--- src/rtl/pc_fetch_unit.sv ---
// ---------------------------------------------------------------------------
// pc_fetch_unit
//   Fetch-stage program counter and instruction-memory requester. Keeps the
//   architectural PC and issues one request at a time on a req/gnt/rvalid bus.
//   It applies downstream stalls and branch redirects, and presents pc_out,
//   instr_out and instr_valid to the PC delay stage.
//
// Ports
//   clk, rst_n             rising-edge clock, asynchronous active-low reset
//   en                     start/continue fetching (0 parks the unit in IDLE)
//   stall                  downstream busy: hold outputs, no new request
//   br_taken, br_target    one-cycle redirect pulse and its target PC
//   imem_req, imem_addr    request valid and address (address = pc)
//   imem_gnt               request accepted this cycle
//   imem_rvalid, imem_rdata  response valid and instruction
//   pc_out, instr_out      PC and instruction of the last accepted fetch
//   instr_valid            pc_out/instr_out valid
//   flush_out              one-cycle pulse after a redirect outside IDLE
//
// Optional build macro
//   PC_FETCH_PERF_EN       adds saturating fetch_cnt / squash_cnt outputs
// ---------------------------------------------------------------------------
module pc_fetch_unit #(
  parameter int unsigned     PC_W     = 16,
  parameter int unsigned     INSTR_W  = 32,
  parameter int unsigned     PC_INC   = 1,
  parameter logic [PC_W-1:0] RESET_PC = '0
) (
  input  logic               clk,
  input  logic               rst_n,
  input  logic               en,
  input  logic               stall,
  input  logic               br_taken,
  input  logic [PC_W-1:0]    br_target,
  output logic               imem_req,
  output logic [PC_W-1:0]    imem_addr,
  input  logic               imem_gnt,
  input  logic               imem_rvalid,
  input  logic [INSTR_W-1:0] imem_rdata,
  output logic [PC_W-1:0]    pc_out,
  output logic [INSTR_W-1:0] instr_out,
  output logic               instr_valid,
`ifdef PC_FETCH_PERF_EN
  output logic [15:0]        fetch_cnt,
  output logic [15:0]        squash_cnt,
`endif
  output logic               flush_out
);

  typedef enum logic [1:0] {
    ST_IDLE  = 2'd0,
    ST_ISSUE = 2'd1,
    ST_WAIT  = 2'd2
  } state_e;

  localparam logic [PC_W-1:0] PC_INC_V = PC_W'(PC_INC);

  state_e             state_q, state_d;
  logic [PC_W-1:0]    pc_q, pc_d;
  logic [PC_W-1:0]    pc_out_q, pc_out_d;
  logic [INSTR_W-1:0] instr_out_q, instr_out_d;
  logic               instr_valid_q, instr_valid_d;
  logic               flush_q, flush_d;
  logic               squash_q, squash_d;
  logic               capture_s;
  logic               drop_s;

`ifdef PC_FETCH_PERF_EN
  logic [15:0]        fetch_cnt_q, fetch_cnt_d;
  logic [15:0]        squash_cnt_q, squash_cnt_d;
`endif

  // Request is decoded from registered state, so the address (pc_q) cannot
  // move while a request waits for its grant unless a redirect arrives.
  assign imem_req    = (state_q == ST_ISSUE) && !stall;
  assign imem_addr   = pc_q;
  assign pc_out      = pc_out_q;
  assign instr_out   = instr_out_q;
  assign instr_valid = instr_valid_q;
  assign flush_out   = flush_q;

  // Next-state and datapath decode for the fetch FSM.
  always_comb begin
    state_d       = state_q;
    pc_d          = pc_q;
    pc_out_d      = pc_out_q;
    instr_out_d   = instr_out_q;
    instr_valid_d = instr_valid_q;
    flush_d       = 1'b0;
    squash_d      = squash_q;
    capture_s     = 1'b0;
    drop_s        = 1'b0;

    case (state_q)
      ST_IDLE: begin
        if (en) state_d = ST_ISSUE;
        else    state_d = ST_IDLE;
      end
      ST_ISSUE: begin
        if (imem_req && imem_gnt) state_d = ST_WAIT;
        else if (!en)             state_d = ST_IDLE;
        else                      state_d = ST_ISSUE;
      end
      ST_WAIT: begin
        // An outstanding response always completes, regardless of en.
        if (imem_rvalid) begin
          state_d  = ST_ISSUE;
          squash_d = 1'b0;
          if (squash_q || br_taken) drop_s    = 1'b1;
          else                      capture_s = 1'b1;
        end else begin
          state_d = ST_WAIT;
        end
      end
      default: state_d = ST_IDLE;
    endcase

    if (capture_s) begin
      pc_out_d      = pc_q;
      instr_out_d   = imem_rdata;
      instr_valid_d = 1'b1;
      pc_d          = pc_q + PC_INC_V;
    end else if (stall) begin
      instr_valid_d = instr_valid_q;
    end else begin
      instr_valid_d = 1'b0;
    end

    // Redirect wins over stall and the sequential update. A request that is
    // in flight after this cycle must have its response discarded.
    if (br_taken) begin
      pc_d          = br_target;
      instr_valid_d = 1'b0;
      if (state_q != ST_IDLE) flush_d = 1'b1;
      else                    flush_d = 1'b0;
      if (((state_q == ST_ISSUE) && imem_req && imem_gnt) ||
          ((state_q == ST_WAIT) && !imem_rvalid)) begin
        squash_d = 1'b1;
      end else begin
        squash_d = squash_d;
      end
    end else begin
      pc_d = pc_d;
    end
  end

`ifdef PC_FETCH_PERF_EN
  assign fetch_cnt  = fetch_cnt_q;
  assign squash_cnt = squash_cnt_q;

  // Saturating counters of accepted and discarded responses.
  always_comb begin
    fetch_cnt_d  = fetch_cnt_q;
    squash_cnt_d = squash_cnt_q;
    if (capture_s && (fetch_cnt_q != 16'hFFFF)) fetch_cnt_d = fetch_cnt_q + 16'd1;
    else                                        fetch_cnt_d = fetch_cnt_q;
    if (drop_s && (squash_cnt_q != 16'hFFFF))   squash_cnt_d = squash_cnt_q + 16'd1;
    else                                        squash_cnt_d = squash_cnt_q;
  end
`endif

  // All state registers; reset drops any outstanding transaction.
  always_ff @(posedge clk or negedge rst_n) begin
    if (!rst_n) begin
      state_q       <= ST_IDLE;
      pc_q          <= RESET_PC;
      pc_out_q      <= '0;
      instr_out_q   <= '0;
      instr_valid_q <= 1'b0;
      flush_q       <= 1'b0;
      squash_q      <= 1'b0;
`ifdef PC_FETCH_PERF_EN
      fetch_cnt_q   <= 16'd0;
      squash_cnt_q  <= 16'd0;
`endif
    end else begin
      state_q       <= state_d;
      pc_q          <= pc_d;
      pc_out_q      <= pc_out_d;
      instr_out_q   <= instr_out_d;
      instr_valid_q <= instr_valid_d;
      flush_q       <= flush_d;
      squash_q      <= squash_d;
`ifdef PC_FETCH_PERF_EN
      fetch_cnt_q   <= fetch_cnt_d;
      squash_cnt_q  <= squash_cnt_d;
`endif
    end
  end

endmodule
--- config.mk ---
export PLATFORM = asap7
export DESIGN_NAME = pc_fetch_unit
export DESIGN_NICKNAME = d
export VERILOG_FILES = /design/src/rtl/pc_fetch_unit.sv
export SDC_FILE = /design/constraint.sdc
export NUM_CORES = 1
export LEC_CHECK = 0
export BUFFER_PORTS_ARGS = -buffer_cell BUFx2_ASAP7_75t_R
export CORE_AREA = 2 2 14.1 14.3
export CORNER = WC
export CTS_CLUSTER_SIZE = 25
export DETAILED_ROUTE_END_ITERATION = 10
export DIE_AREA = 0 0 16.1 16.3
export PLACE_DENSITY_LB_ADDON = 0.05
export SLEW_MARGIN = 20
export SYNTH_ARGS = -nofsm -noshare
export SYNTH_HDL_FRONTEND = slang
export SYNTH_SLANG_ARGS = --single-unit
--- constraint.sdc ---
# times in ps, capacitances in fF
create_clock -name clk -period 570 [get_ports clk]
set_input_delay 171 -clock clk [delete_from_list [all_inputs] [get_ports clk]]
set_output_delay 171 -clock clk [all_outputs]
set_load 2 [all_outputs]
* After elaboration in Yosys (flattened, before gate mapping)
Index checks and enable logic that the tools add are counted.
** Storage, ports and cells
- Output and inout bits :: 67
- Input port bits :: 55
- Word-level logic and storage cells :: 41
- Bits in registers :: 69
** Cells by class
- $add $sub $neg :: 1
- Equality and inequality tests :: 3
- Reductions and logical operators :: 12
- Multiplexer cells :: 18
** Operator list (count)
- 16-bit 2-to-1 mux :: 2
- 16-bit by 1-bit adder with 16-bit output, second input constant :: 1
- 1-bit 2-to-1 mux :: 13
- 2-bit case mux with 3 select lines :: 1
- 1-bit logical AND :: 5
- 2-bit 2-to-1 mux :: 2
- 2-bit nonzero test :: 2
- 3-bit by 1-bit != test with 1-bit output, second input constant :: 1
- 2-bit by 1-bit equality test with 1-bit output, second input constant :: 1
- 2-bit equality test, second input constant :: 1
- 1-bit zero test :: 2
- 2-bit zero test :: 1
- 1-bit logical OR :: 2

* Longest topological paths before layout
Gate-level depths: netlist of the first run.
- Word-level depth :: 7
- Gate-level depth with buffers :: 6
- Depth with buffers taken out :: 4

* Worst setup path before layout of the first run
OpenSTA, ideal clock, no wires.
- Path type :: in2reg
- Start :: input imem_rvalid
- End :: register instr_out_q[0] (netlist: instr_out[0])
- Data arrival time :: 423.1 ps
- Setup slack :: 112.8 ps
- Required time :: 535.9 ps
- Path buffers :: 2
- Library setup time :: 34.1 ps
- Stages on the path :: 6
- Cell sequence :: NAND2x1 -> BUFx2 -> OR3x1 -> NOR2x1 -> BUFx2 -> OA21x2
** Between the ends
- Word-level cells in the longest chain between the ends :: 2
** Ends and longest elaborated chain
- start, declared :: RTL line 38 : input logic imem_rvalid,
- 1-bit 2-to-1 mux :: RTL line 106 : if (imem_rvalid) begin
- 1-bit 2-to-1 mux :: RTL line 94 : case (state_q)
- end signal, assigned :: RTL line 180 : instr_out_q <= instr_out_d;
- end, declared :: RTL line 61 : logic [INSTR_W-1:0] instr_out_q, instr_out_d;
Every way passes these cells.
A chain may end at the register's enable or synchronous reset.

* Worst setup path after layout of the first run
- Start :: register state_q[1]
- End :: output imem_req
** Between the ends
- Word-level cells in the longest chain between the ends :: 2
** Ends and longest elaborated chain
- start, declared :: RTL line 58 : state_e state_q, state_d;
- start signal, assigned :: RTL line 177 : state_q <= state_d;
- 2-bit by 1-bit equality test with 1-bit output :: RTL line 75 : assign imem_req = (state_q == ST_ISSUE) && !stall;
- 1-bit logical AND :: RTL line 75
- end, declared :: RTL line 35 : output logic imem_req,
Every way passes these cells.

==> load_flow_metrics.sql, run 1 <==
INSERT INTO impl_metrics (metric_group, metric, value, unit) VALUES
('critical_path', 'end_kind', 'output pin', ''),
('power', 'power.share.clock', '0.236', ''),
('cts', 'post_cts_setup_buffers', '0', ''),
('critical_path', 'regToRegStartpoint', 'state_q[1]', ''),
('cts', 'cts.sinks', '69', ''),
('floorplanning', 'floorplan.initialDensity', '0.349', ''),
('timing', 'finalSetupTns', '0', 'ps'),
('synthesis', 'synth-warning-count', '1', ''),
('timing', 'finalClockSkew', '5.85', 'ps'),
('power', 'pwr-share-comb', '0.367', ''),
('final_layout', 'ff_latch_area', '26.2', 'sq um'),
('critical_path', 'rr_worst_depth', '4', ''),
('timing', 'unrepaired_setup_endpoints_after_global_routing', 'false', ''),
('outcome', 'run_status', 'completed', ''),
('cts', 'clk_pin_slew_worst_paths', '32', 'ps'),
('synthesis', 'yosys-top-cells-count', 'INVx1_ASAP7_75t_R, DFFASRHQNx1_ASAP7_75t_R, AND2x2_ASAP7_75t_R, AO21x1_ASAP7_75t_R, BUFx2_ASAP7_75t_R', ''),
('power', 'seq_power_share', '0.397', ''),
('grt', 'grt_pass1_wl', '1.91', 'mm'),
('timing', 'period_minus_slack', '523', 'ps'),
('placed_design', 'hpwl', '950', 'microns'),
('timing', 'finalSetupViolCount', '0', ''),
('floorplanning', 'dieHeight', '16.3', 'microns'),
('synthesis', 'ys.flop_type', 'DFFASRHQNx1_ASAP7_75t_R', ''),
('timing', 'timing.hold.ws', '96.6', 'ps'),
('route', 'via_count', '3660', ''),
('cts', 'clkLatencyLatePin', '92', 'ps'),
('synthesis', 'area_share_of_the_largest_cell_type_after_synthesis', '0.524', ''),
('floorplanning', 'dieArea', '262', 'sq um'),
('route', 'final_antenna_net_count', '0', ''),
('critical_path', 'worstPathRequired', '399', 'ps'),
('floorplanning', 'io_pins', '122', ''),
('worst_hold_path', 'min-delay-path-class', 'in -> async', ''),
('synthesis', 'synthCells', '351', ''),
('floorplanning', 'placementRows', '44', ''),
('cts', 'cts-htree-levels', '3', ''),
('critical_path', 'timing_worst_setup_path_type', 'reg -> out', ''),
('power', 'intPower', '264', 'uW'),
('synthesis', 'synthDominantAreaCellType', 'DFFASRHQNx1_ASAP7_75t_R', ''),
('placed_design', 'numPortBuffers', '121', ''),
('final_layout', 'final_layout_size_suffix_gt1_frac', '0.426', ''),
('power', 'max-vdd-ir-drop', '1.46', 'mV'),
('synthesis', 'netlist_top_cells_area', 'DFFASRHQNx1_ASAP7_75t_R, AND2x2_ASAP7_75t_R, AO21x1_ASAP7_75t_R, INVx1_ASAP7_75t_R, OA21x2_ASAP7_75t_R', ''),
('synthesis', 'netlist-cell-type-count', '24', ''),
('placed_design', 'place.detailed.instances', '612', ''),
('route', 'wire_per_inst', '1.97', 'microns'),
('final_layout', 'multi_input_area', '18.9', 'sq um'),
('timing', 'max_clock_freq', '1.91', 'GHz'),
('critical_path', 'worstPathMaxFanout', '16', ''),
('cts', 'cts_root_buffer', 'BUFx4_ASAP7_75t_R', ''),
('job', 'max-cap-violations', '0', ''),
('timing', 'slew_headroom', '0.452', ''),
('synthesis', 'yosys_register_bits', '69', ''),
('critical_path', 'worst_r2r_endpoint', 'instr_out[0]', ''),
('grt', 'grt_pass1_vias', '3425', ''),
('route', 'detail_route.wirelength.m2', '522', 'microns'),
('grt', 'pin_count_of_the_biggest_net_entering_global_routing', '42', ''),
('synthesis', 'register_area_share_after_synthesis', '0.524', ''),
('route', 'drt_drc_violations_left', '0', ''),
('final_layout', 'finish.utilization', '0.456', ''),
('route', 'm4_routed_length', '104', 'microns'),
('timing', 'fin_crit_sh', '0.918', ''),
('power', 'switchingPower', '120', 'uW'),
('route', 'detailroute.wirelength.m3', '523', 'microns'),
('route', 'total_detailed_routing_wirelength', '1.24', 'mm'),
('cts', 'cts_tree', 'built', ''),
('synthesis', 'postSynth.asyncResetShare', '1.00', ''),
('cts', 'numCtsBuffers', '9', ''),
('synthesis', 'syn-cell-area', '49.9', 'sq um'),
('floorplanning', 'placeableCoreArea', '143', 'sq um'),
('final_layout', 'area_growth_syn_to_layout', '30.7', '%'),
('synthesis', 'synthMostInstantiatedCell', 'INVx1_ASAP7_75t_R', '');
-- cell families (layout without fill, tap and decap cells) --
kind of cell              after synthesis  count (layout)  share of synthesized area
buffers and inverters                  93             214                     0.0967
xor gates and xnor gates                7               7                     0.0225
other                                   1              69                   0.000877
DFF                                    69              69                      0.524
AOI/OAI and AO/OA                      78              78                      0.166
and+or+nand+nor                       103             103                      0.189
-- layout make-up --
type,count,share of cell area
Sequential cell,69,0.401
Multi-Input combinational cell,188,0.289
Timing Repair Buffer,128,0.146
Inverter,70,0.0469
Tie cell,69,0.0463
Tap cell,88,0.0393
Clock buffer,15,0.0304
Clock inverter,1,0.00112
-- critical path, stage by stage (launching register included) --
cell                     delay [ps]
DFFASRHQNx1_ASAP7_75t_R         161
AND2x2_ASAP7_75t_R               64
BUFx2_ASAP7_75t_R                34
-- layer usage --
layer,vias up,GRT usage,part of all wire
M1,1410,-,-
M6,2,0,0
M4,74,0.0235,0.084
M5,2,0.0289,0.070
M3,206,0.101,0.42
M2,1966,0.134,0.42
M7,-,0,0
-- worst max-delay path by stage --
stage                      startpoint       endpoint  slack [ps]  cells past startpoint
after CTS                  state_q[1]       imem_req          41                      2
final                      state_q[1]       imem_req          47                      2
after global routing       state_q[1]       imem_req          28                      2
after detailed placement  imem_rvalid  instr_out[22]          56                      6
after global placement    imem_rvalid   instr_out[0]          59                      6
after floorplan           imem_rvalid   instr_out[0]         113                      6
-- through the flow --
| stage | area, sq um | setup WS, ps | power (mW) |
|---|---|---|---|
| after detailed placement | 63.2 | 56.1 | 0.299 |
| after global placement | 63.2 | 59.1 | 0.298 |
| after global routing | 65.2 | 28.2 | 0.402 |
| final | 65.2 | 47.0 | 0.385 |
| after floorplan | 52.9 | 113 | 0.250 |
| after CTS | 65.2 | 41.4 | 0.390 |
-- cell usage in the layout (no fill, tap or decap) --
master and instances:
BUFx2_ASAP7_75t_R 124, INVx1_ASAP7_75t_R 70, DFFASRHQNx1_ASAP7_75t_R 69, TIEHIx1_ASAP7_75t_R 69
AND2x2_ASAP7_75t_R 46, AO21x1_ASAP7_75t_R 38, NAND2x1_ASAP7_75t_R 20, OA21x2_ASAP7_75t_R 20
OR4x1_ASAP7_75t_R 11, OR5x1_ASAP7_75t_R 9, BUFx4_ASAP7_75t_R 9, OAI21x1_ASAP7_75t_R 8
OR3x1_ASAP7_75t_R 7, XNOR2x2_ASAP7_75t_R 7, OR2x2_ASAP7_75t_R 6, AO31x2_ASAP7_75t_R 4
BUFx10_ASAP7_75t_R 4, NOR2x1_ASAP7_75t_R 3, BUFx3_ASAP7_75t_R 3, AO32x1_ASAP7_75t_R 2
AOI21x1_ASAP7_75t_R 2, OA211x2_ASAP7_75t_R 2, AND4x1_ASAP7_75t_R 1, OA221x2_ASAP7_75t_R 1
AO22x1_ASAP7_75t_R 1, INVx3_ASAP7_75t_R 1, BUFx8_ASAP7_75t_R 1, BUFx5_ASAP7_75t_R 1
BUFx6f_ASAP7_75t_R 1
-- power groups by stage --
stage | Clock [mW] | Combinational [mW] | Sequential [mW]
2_1_floorplan | 0 | 0.0973 | 0.153
3_3_place_gp | 0 | 0.143 | 0.155
3_5_place_dp | 0 | 0.143 | 0.156
4_1_cts | 0.0931 | 0.144 | 0.153
5_1_grt | 0.0970 | 0.151 | 0.154
6_report | 0.0908 | 0.141 | 0.153
-- sequential cells by signal, summed over array words and instances, names as in the netlist --
signal / flops
flush_out: 1
imem_addr: 16
instr_valid: 1
instr_out: 32
state_q: 2
pc_out: 16
squash_q: 1
Power figures use the tool's default switching activity.
==> run 2, diff against run 1 <==
==> constraint.sdc (replaced) <==
# times in ps, capacitances in fF
create_clock -name clk -period 520 [get_ports clk]
set_input_delay 156 -clock clk [delete_from_list [all_inputs] [get_ports clk]]
set_output_delay 156 -clock clk [all_outputs]
set_load 2 [all_outputs]
==> run 2 against run 1 <==
Compared with the run above: worst hold slack lost 24 ps; cell area up 0.42%; routed wire length fell by 1.3%; clock skew decreased by 0.14 ps; utilization is 0.19 points higher; first-iteration DRC count grew 4.8%; clock power up 0.4%; register-to-register slack lost 29 ps; die area unchanged; non-clock buffer count rose by 5.
==> load_flow_metrics.sql, run 2 (synthesized netlist as in run 1, its figures left out) <==
INSERT INTO impl_metrics (metric_group, metric, value, unit) VALUES
('route', 'wire_per_inst', '1.93', 'microns'),
('grt', 'grt_usage', '0.0577', ''),
('cts', 'cts-htree-levels', '3', ''),
('cts', 'cts.hold.buffers_added', '0', ''),
('grt', 'grt_pass1_wl', '1.90', 'mm'),
('timing', 'unrepaired_setup_endpoints_after_global_routing', 'false', ''),
('timing', 'finalMaxSlewViolations', '0', ''),
('critical_path', 'worstPathMaxFanout', '4', ''),
('placed_design', 'hpwl', '946', 'microns'),
('cts', 'post_cts_resize_count', '0', ''),
('route', 'via_count', '3642', ''),
('floorplanning', 'die_w', '16.1', 'microns'),
('critical_path', 'crit_arrival', '318', 'ps'),
('grt', 'grt_overflow', '0', ''),
('power', 'power_density', '6320', 'mW/mm^2'),
('route', 'total_detailed_routing_wirelength', '1.22', 'mm'),
('placed_design', 'routabilityCongestion', '0.533', ''),
('critical_path', 'end_kind', 'output pin', ''),
('cts', 'cts.sinks', '69', ''),
('floorplanning', 'floorplan.initialDensity', '0.349', ''),
('job', 'max-cap-violations', '0', ''),
('final_layout', 'antennaDiodeCount', '0', ''),
('outcome', 'run_status', 'completed', ''),
('critical_path', 'timing_worst_setup_path_type', 'reg -> out', ''),
('cts', 'post_cts_setup_buffers', '0', ''),
('timing', 'hold_viol', '0', ''),
('worst_hold_path', 'min-delay-path-class', 'in -> async', ''),
('final_layout', 'layout_commonest_cell', 'BUFx2_ASAP7_75t_R', ''),
('floorplanning', 'placeableCoreArea', '143', 'sq um'),
('grt', 'grt_pass1_vias', '3475', ''),
('power', 'max-vdd-ir-drop', '1.46', 'mV'),
('route', 'final_antenna_net_count', '0', ''),
('final_layout', 'final_layout_size_suffix_gt1_frac', '0.430', ''),
('route', 'detail_route.first_pass.iterations', '2', ''),
('timing', 'finalClockSkew', '5.71', 'ps'),
('cts', 'cts_tree', 'built', ''),
('route', 'route.detailed.vias_per_inst', '5.76', ''),
('grt', 'pin_count_of_the_biggest_net_entering_global_routing', '43', ''),
('final_layout', 'finish.utilization', '0.458', ''),
('cts', 'clkLatencyLatePin', '91', 'ps'),
('timing', 'finalSetupViolCount', '0', ''),
('placed_design', 'place.detailed.instances', '614', ''),
('timing', 'period_minus_slack', '474', 'ps'),
('cts', 'cts_root_buffer', 'BUFx4_ASAP7_75t_R', ''),
('final_layout', 'stdcell_count', '632', ''),
('route', 'drt_drc_violations_left', '0', ''),
('final_layout', 'largest_register_ff_count', '32', ''),
('cts', 'numCtsBuffers', '9', ''),
('final_layout', 'layout.cells.most_common_list', 'BUFx2_ASAP7_75t_R, INVx1_ASAP7_75t_R, DFFASRHQNx1_ASAP7_75t_R, TIEHIx1_ASAP7_75t_R, AND2x2_ASAP7_75t_R', ''),
('final_layout', 'post_layout_nets', '595', ''),
('critical_path', 'startpoint_type', 'flip-flop', ''),
('cts', 'cts_max_path_buffers', '2', ''),
('floorplanning', 'dieArea', '262', 'sq um'),
('timing', 'slew_headroom', '0.546', ''),
('timing', 'timing_worst_slew_pin_value', '145', 'ps'),
('route', 'drt_iter0_markers', '65', ''),
('timing', 'fin_crit_sh', '0.911', ''),
('floorplanning', 'placementRows', '44', ''),
('placed_design', 'numPortBuffers', '121', ''),
('critical_path', 'worstPathRequired', '364', 'ps'),
('floorplanning', 'dieHeight', '16.3', 'microns'),
('cts', 'clk_pin_slew_worst_paths', '31', 'ps'),
('final_layout', 'area_growth_syn_to_layout', '31.3', '%'),
('floorplanning', 'io_pins', '122', ''),
('timing', 'finalSetupTns', '0', 'ps'),
('timing', 'max_clock_freq', '2.11', 'GHz'),
('power', 'power_leakage', '621', 'nW');
==> run 2: cell count changes in the layout (fill, tap and decap cells not counted) <==
cell	before	now
BUFx3_ASAP7_75t_R	3	2
INVx3_ASAP7_75t_R	1	0
BUFx8_ASAP7_75t_R	1	5
BUFx5_ASAP7_75t_R	1	2
BUFx6f_ASAP7_75t_R	1	2
BUFx2_ASAP7_75t_R	124	128
BUFx10_ASAP7_75t_R	4	0
==> run 2: path summary, 6_finish.rpt <==
check | slack (ps) | startpoint | cells after the start | to
setup / recovery | 46 | state_q[0] | 3 | imem_req
hold / removal | 72 | rst_n | 1 | instr_out[13]
setup reg to reg | 93 | state_q[0] | 5 | instr_out[22]
hold reg to reg | 96 | state_q[0] | 1 | flush_out
max in group asynchronous | 307 | rst_n | 2 | imem_addr[1]
min in group clk | 92 | imem_rdata[20] | 2 | instr_out[20]
==> run 2: worst max-delay path, cell delays in order (launching register included) <==
cell                     delay, ps
DFFASRHQNx1_ASAP7_75t_R        112
NOR2x1_ASAP7_75t_R              43
AND2x2_ASAP7_75t_R              39
BUFx2_ASAP7_75t_R               32
==> run 2: area by class of cell <==
class,instances,area [sq um]
multi-input cells,188,18.9
inverters,70,3.06
tie cells,69,3.02
well taps,88,2.57
fillers,792,77.6
repair buffers,133,9.96
clock buffers,15,1.87
flip-flops and latches,69,26.2
==> run 2: stage by stage <==
| stage | total power, mW | hold slack (ps) | area (sq um) | setup WS [ps] |
|---|---|---|---|---|
| floorplan | 0.274 | 94.9 | 52.9 | 77.8 |
| global placement | 0.327 | 102 | 63.3 | 50.0 |
| detailed placement | 0.328 | 102 | 63.3 | 44.5 |
| CTS | 0.419 | 72.0 | 65.2 | 8.98 |
| global route | 0.433 | 68.9 | 65.5 | 26.9 |
| finish | 0.414 | 72.4 | 65.5 | 46.0 |
==> run 2: report_power, final <==
group / internal (mW) / switching, mW / leakage [nW]
combinational: 0.0830 / 0.0729 / 426
clock: 0.0509 / 0.0403 / 32.3
sequential: 0.151 / 0.0159 / 163
==> run 2: per-layer routing <==
| layer | part of all wire | global-route usage | up-vias | wire [microns] |
|---|---|---|---|---|
| M7 | 0 | 0 | - | 0 |
| M6 | 0 | 0 | 0 | 0 |
| M5 | 0.073 | 0.0302 | 0 | 89 |
| M4 | 0.075 | 0.0216 | 75 | 91 |
| M3 | 0.42 | 0.101 | 193 | 518 |
| M2 | 0.43 | 0.132 | 1955 | 521 |
| M1 | - | - | 1419 | - |
==> run 3, diff against run 2 <==
--- a/config.mk
+++ b/config.mk
@@ -6,11 +6,11 @@
 export NUM_CORES = 1
 export LEC_CHECK = 0
 export BUFFER_PORTS_ARGS = -buffer_cell BUFx2_ASAP7_75t_R
-export CORE_AREA = 2 2 14.1 14.3
+export CORE_AREA = 2 2 11.9 12.1
 export CORNER = WC
 export CTS_CLUSTER_SIZE = 25
 export DETAILED_ROUTE_END_ITERATION = 10
-export DIE_AREA = 0 0 16.1 16.3
+export DIE_AREA = 0 0 13.9 14.1
 export PLACE_DENSITY_LB_ADDON = 0.05
 export SLEW_MARGIN = 20
 export SYNTH_ARGS = -nofsm -noshare
==> run 3 against run 2 <==
Compared with the run above: sequential cell count is the same; clock skew grew 4.8 ps; clock power shrank 22%; cell area shrank 1.9%; utilization grew 21 points; critical endpoint unchanged; largest power group unchanged.
==> load_flow_metrics.sql, run 3 (synthesized netlist as in run 1, its figures left out) <==
INSERT INTO impl_metrics (metric_group, metric, value, unit) VALUES
('cts', 'cts-htree-levels', '3', ''),
('final_layout', 'post_layout_nets', '593', ''),
('final_layout', 'largest_register_ff_count', '32', ''),
('power', 'seq_power_share', '0.425', ''),
('critical_path', 'startpoint_type', 'flip-flop', ''),
('route', 'wire_per_inst', '1.86', 'microns'),
('power', 'intPower', '258', 'uW'),
('route', 'drt_drc_violations_left', '0', ''),
('floorplanning', 'dieArea', '196', 'sq um'),
('power', 'switchingPower', '134', 'uW'),
('cts', 'numCtsBuffers', '9', ''),
('outcome', 'run_status', 'completed', ''),
('timing', 'unrepaired_setup_endpoints_after_global_routing', 'false', ''),
('timing', 'finalSetupTns', '0', 'ps'),
('timing', 'timing_worst_slew_pin_value', '158', 'ps'),
('power', 'max-vdd-ir-drop', '2.42', 'mV'),
('power', 'power.share.clock', '0.180', ''),
('cts', 'cts_root_buffer', 'BUFx2_ASAP7_75t_R', ''),
('critical_path', 'rr_worst_depth', '4', ''),
('critical_path', 'worst_r2r_endpoint', 'imem_addr[7]', ''),
('route', 'final_antenna_net_count', '0', ''),
('cts', 'post_cts_resize_count', '0', ''),
('timing', 'finalSetupViolCount', '0', ''),
('timing', 'max_clock_freq', '2.02', 'GHz'),
('timing', 'finalMaxSlewViolations', '0', ''),
('power', 'power_switching_share', '0.342', ''),
('final_layout', 'final_layout_size_suffix_gt1_frac', '0.429', ''),
('critical_path', 'regToRegStartpoint', 'imem_addr[5]', ''),
('floorplanning', 'placementRows', '36', ''),
('route', 'via_count', '3751', ''),
('final_layout', 'finish.utilization', '0.673', ''),
('timing', 'finalClockSkew', '10.5', 'ps'),
('floorplanning', 'dieHeight', '14.1', 'microns'),
('route', 'route.detailed.vias_per_inst', '6.10', ''),
('job', 'max-cap-violations', '0', ''),
('timing', 'fin_crit_sh', '0.951', ''),
('route', 'drt_iter0_markers', '85', ''),
('placed_design', 'numPortBuffers', '121', ''),
('grt', 'grt_usage', '0.0703', ''),
('placed_design', 'routabilityCongestion', '0.532', ''),
('grt', 'grt_pass1_vias', '3473', ''),
('route', 'detail_route.first_pass.iterations', '4', ''),
('timing', 'hold_viol', '0', ''),
('final_layout', 'layout.cells.most_common_list', 'BUFx2_ASAP7_75t_R, INVx1_ASAP7_75t_R, DFFASRHQNx1_ASAP7_75t_R, TIEHIx1_ASAP7_75t_R, AND2x2_ASAP7_75t_R', ''),
('final_layout', 'stdcell_count', '615', ''),
('power', 'power_leakage', '602', 'nW'),
('floorplanning', 'io_pins', '122', ''),
('floorplanning', 'placeableCoreArea', '95.5', 'sq um'),
('placed_design', 'hpwl', '886', 'microns'),
('grt', 'pin_count_of_the_biggest_net_entering_global_routing', '45', ''),
('critical_path', 'worstPathMaxFanout', '12', ''),
('power', 'pwr-share-comb', '0.395', ''),
('floorplanning', 'die_w', '13.9', 'microns'),
('critical_path', 'timing.reg2reg.setup_slack', '92', 'ps'),
('cts', 'post_cts_setup_buffers', '0', ''),
('timing', 'period_minus_slack', '494', 'ps'),
('worst_hold_path', 'min-delay-path-class', 'in -> async', ''),
('cts', 'clk_pin_slew_worst_paths', '58', 'ps'),
('route', 'total_detailed_routing_wirelength', '1.14', 'mm'),
('critical_path', 'crit_arrival', '338', 'ps'),
('critical_path', 'worstPathRequired', '364', 'ps'),
('final_layout', 'area_growth_syn_to_layout', '28.8', '%'),
('placed_design', 'place.detailed.instances', '599', ''),
('cts', 'cts.sinks', '69', ''),
('grt', 'grt_overflow', '0', ''),
('critical_path', 'end_kind', 'output pin', ''),
('floorplanning', 'floorplan.initialDensity', '0.522', ''),
('final_layout', 'antennaDiodeCount', '0', ''),
('final_layout', 'layout_commonest_cell', 'BUFx2_ASAP7_75t_R', ''),
('power', 'power_density', '6110', 'mW/mm^2'),
('cts', 'cts.hold.buffers_added', '0', ''),
('cts', 'clkLatencyLatePin', '98', 'ps'),
('timing', 'slew_headroom', '0.505', ''),
('cts', 'cts_tree', 'built', ''),
('grt', 'grt_pass1_wl', '1.79', 'mm'),
('critical_path', 'timing_worst_setup_path_type', 'reg -> out', ''),
('cts', 'cts_max_path_buffers', '2', '');
## run 3: cell types whose count changed in the layout (fill, tap and decap cells not counted), moves of 3 or more
cell and change:
BUFx2_ASAP7_75t_R +8, INVx3_ASAP7_75t_R +3, BUFx8_ASAP7_75t_R -5, BUFx4_ASAP7_75t_R -9
## run 3: worst max-delay path: stages, from the launching register on
cell,delay (ps)
DFFASRHQNx1_ASAP7_75t_R,151
AND2x2_ASAP7_75t_R,58
BUFx2_ASAP7_75t_R,34
## run 3: routing by layer
layer	routed length (microns)	share of wire	up-vias	global-route usage
M7	0	0	-	0
M1	-	-	1416	-
M2	424	0.37	2018	0.152
M6	0	0	0	0
M5	82	0.072	2	0.0331
M4	106	0.093	83	0.0294
M3	530	0.46	232	0.132
## run 3: metrics by stage
stage / total power, mW / area (sq um) / worst slack, ps / hold WS [ps]
floorplan: 0.274 / 52.9 / 77.8 / 94.9
global placement: 0.325 / 62.9 / 63.5 / 99.4
detailed placement: 0.327 / 62.9 / 59.6 / 102
CTS: 0.396 / 64.3 / 23.0 / 55.7
global route: 0.410 / 64.3 / 8.59 / 48.8
finish: 0.392 / 64.3 / 25.7 / 56.4
## run 3: power by group through the flow
stage / registers, mW / clock network, mW / logic (mW)
3_5_place_dp: 0.170 / 0 / 0.157
2_1_floorplan: 0.168 / 0 / 0.107
6_report: 0.167 / 0.0707 / 0.155
4_1_cts: 0.167 / 0.0720 / 0.158
5_1_grt: 0.169 / 0.0763 / 0.164
3_3_place_gp: 0.170 / 0 / 0.156
## run 3: worst max path at each step
stage                     start      endpoint
global route         state_q[1]      imem_req
CTS                  state_q[1]      imem_req
detailed placement  imem_rvalid  imem_addr[6]
global placement    imem_rvalid  imem_addr[6]
finish               state_q[1]      imem_req
floorplan           imem_rvalid  instr_out[0]
## run 3: layout make-up
| cell class | count | area, sq um |
|---|---|---|
| Tie cell | 69 | 3.02 |
| Clock buffer | 11 | 0.933 |
| Sequential cell | 69 | 26.2 |
| Tap cell | 72 | 2.10 |
| Fill cell | 540 | 31.3 |
| Inverter | 70 | 3.06 |
| Clock inverter | 5 | 0.408 |
| Timing Repair Buffer | 131 | 9.71 |
| Multi-Input combinational cell | 188 | 18.9 |
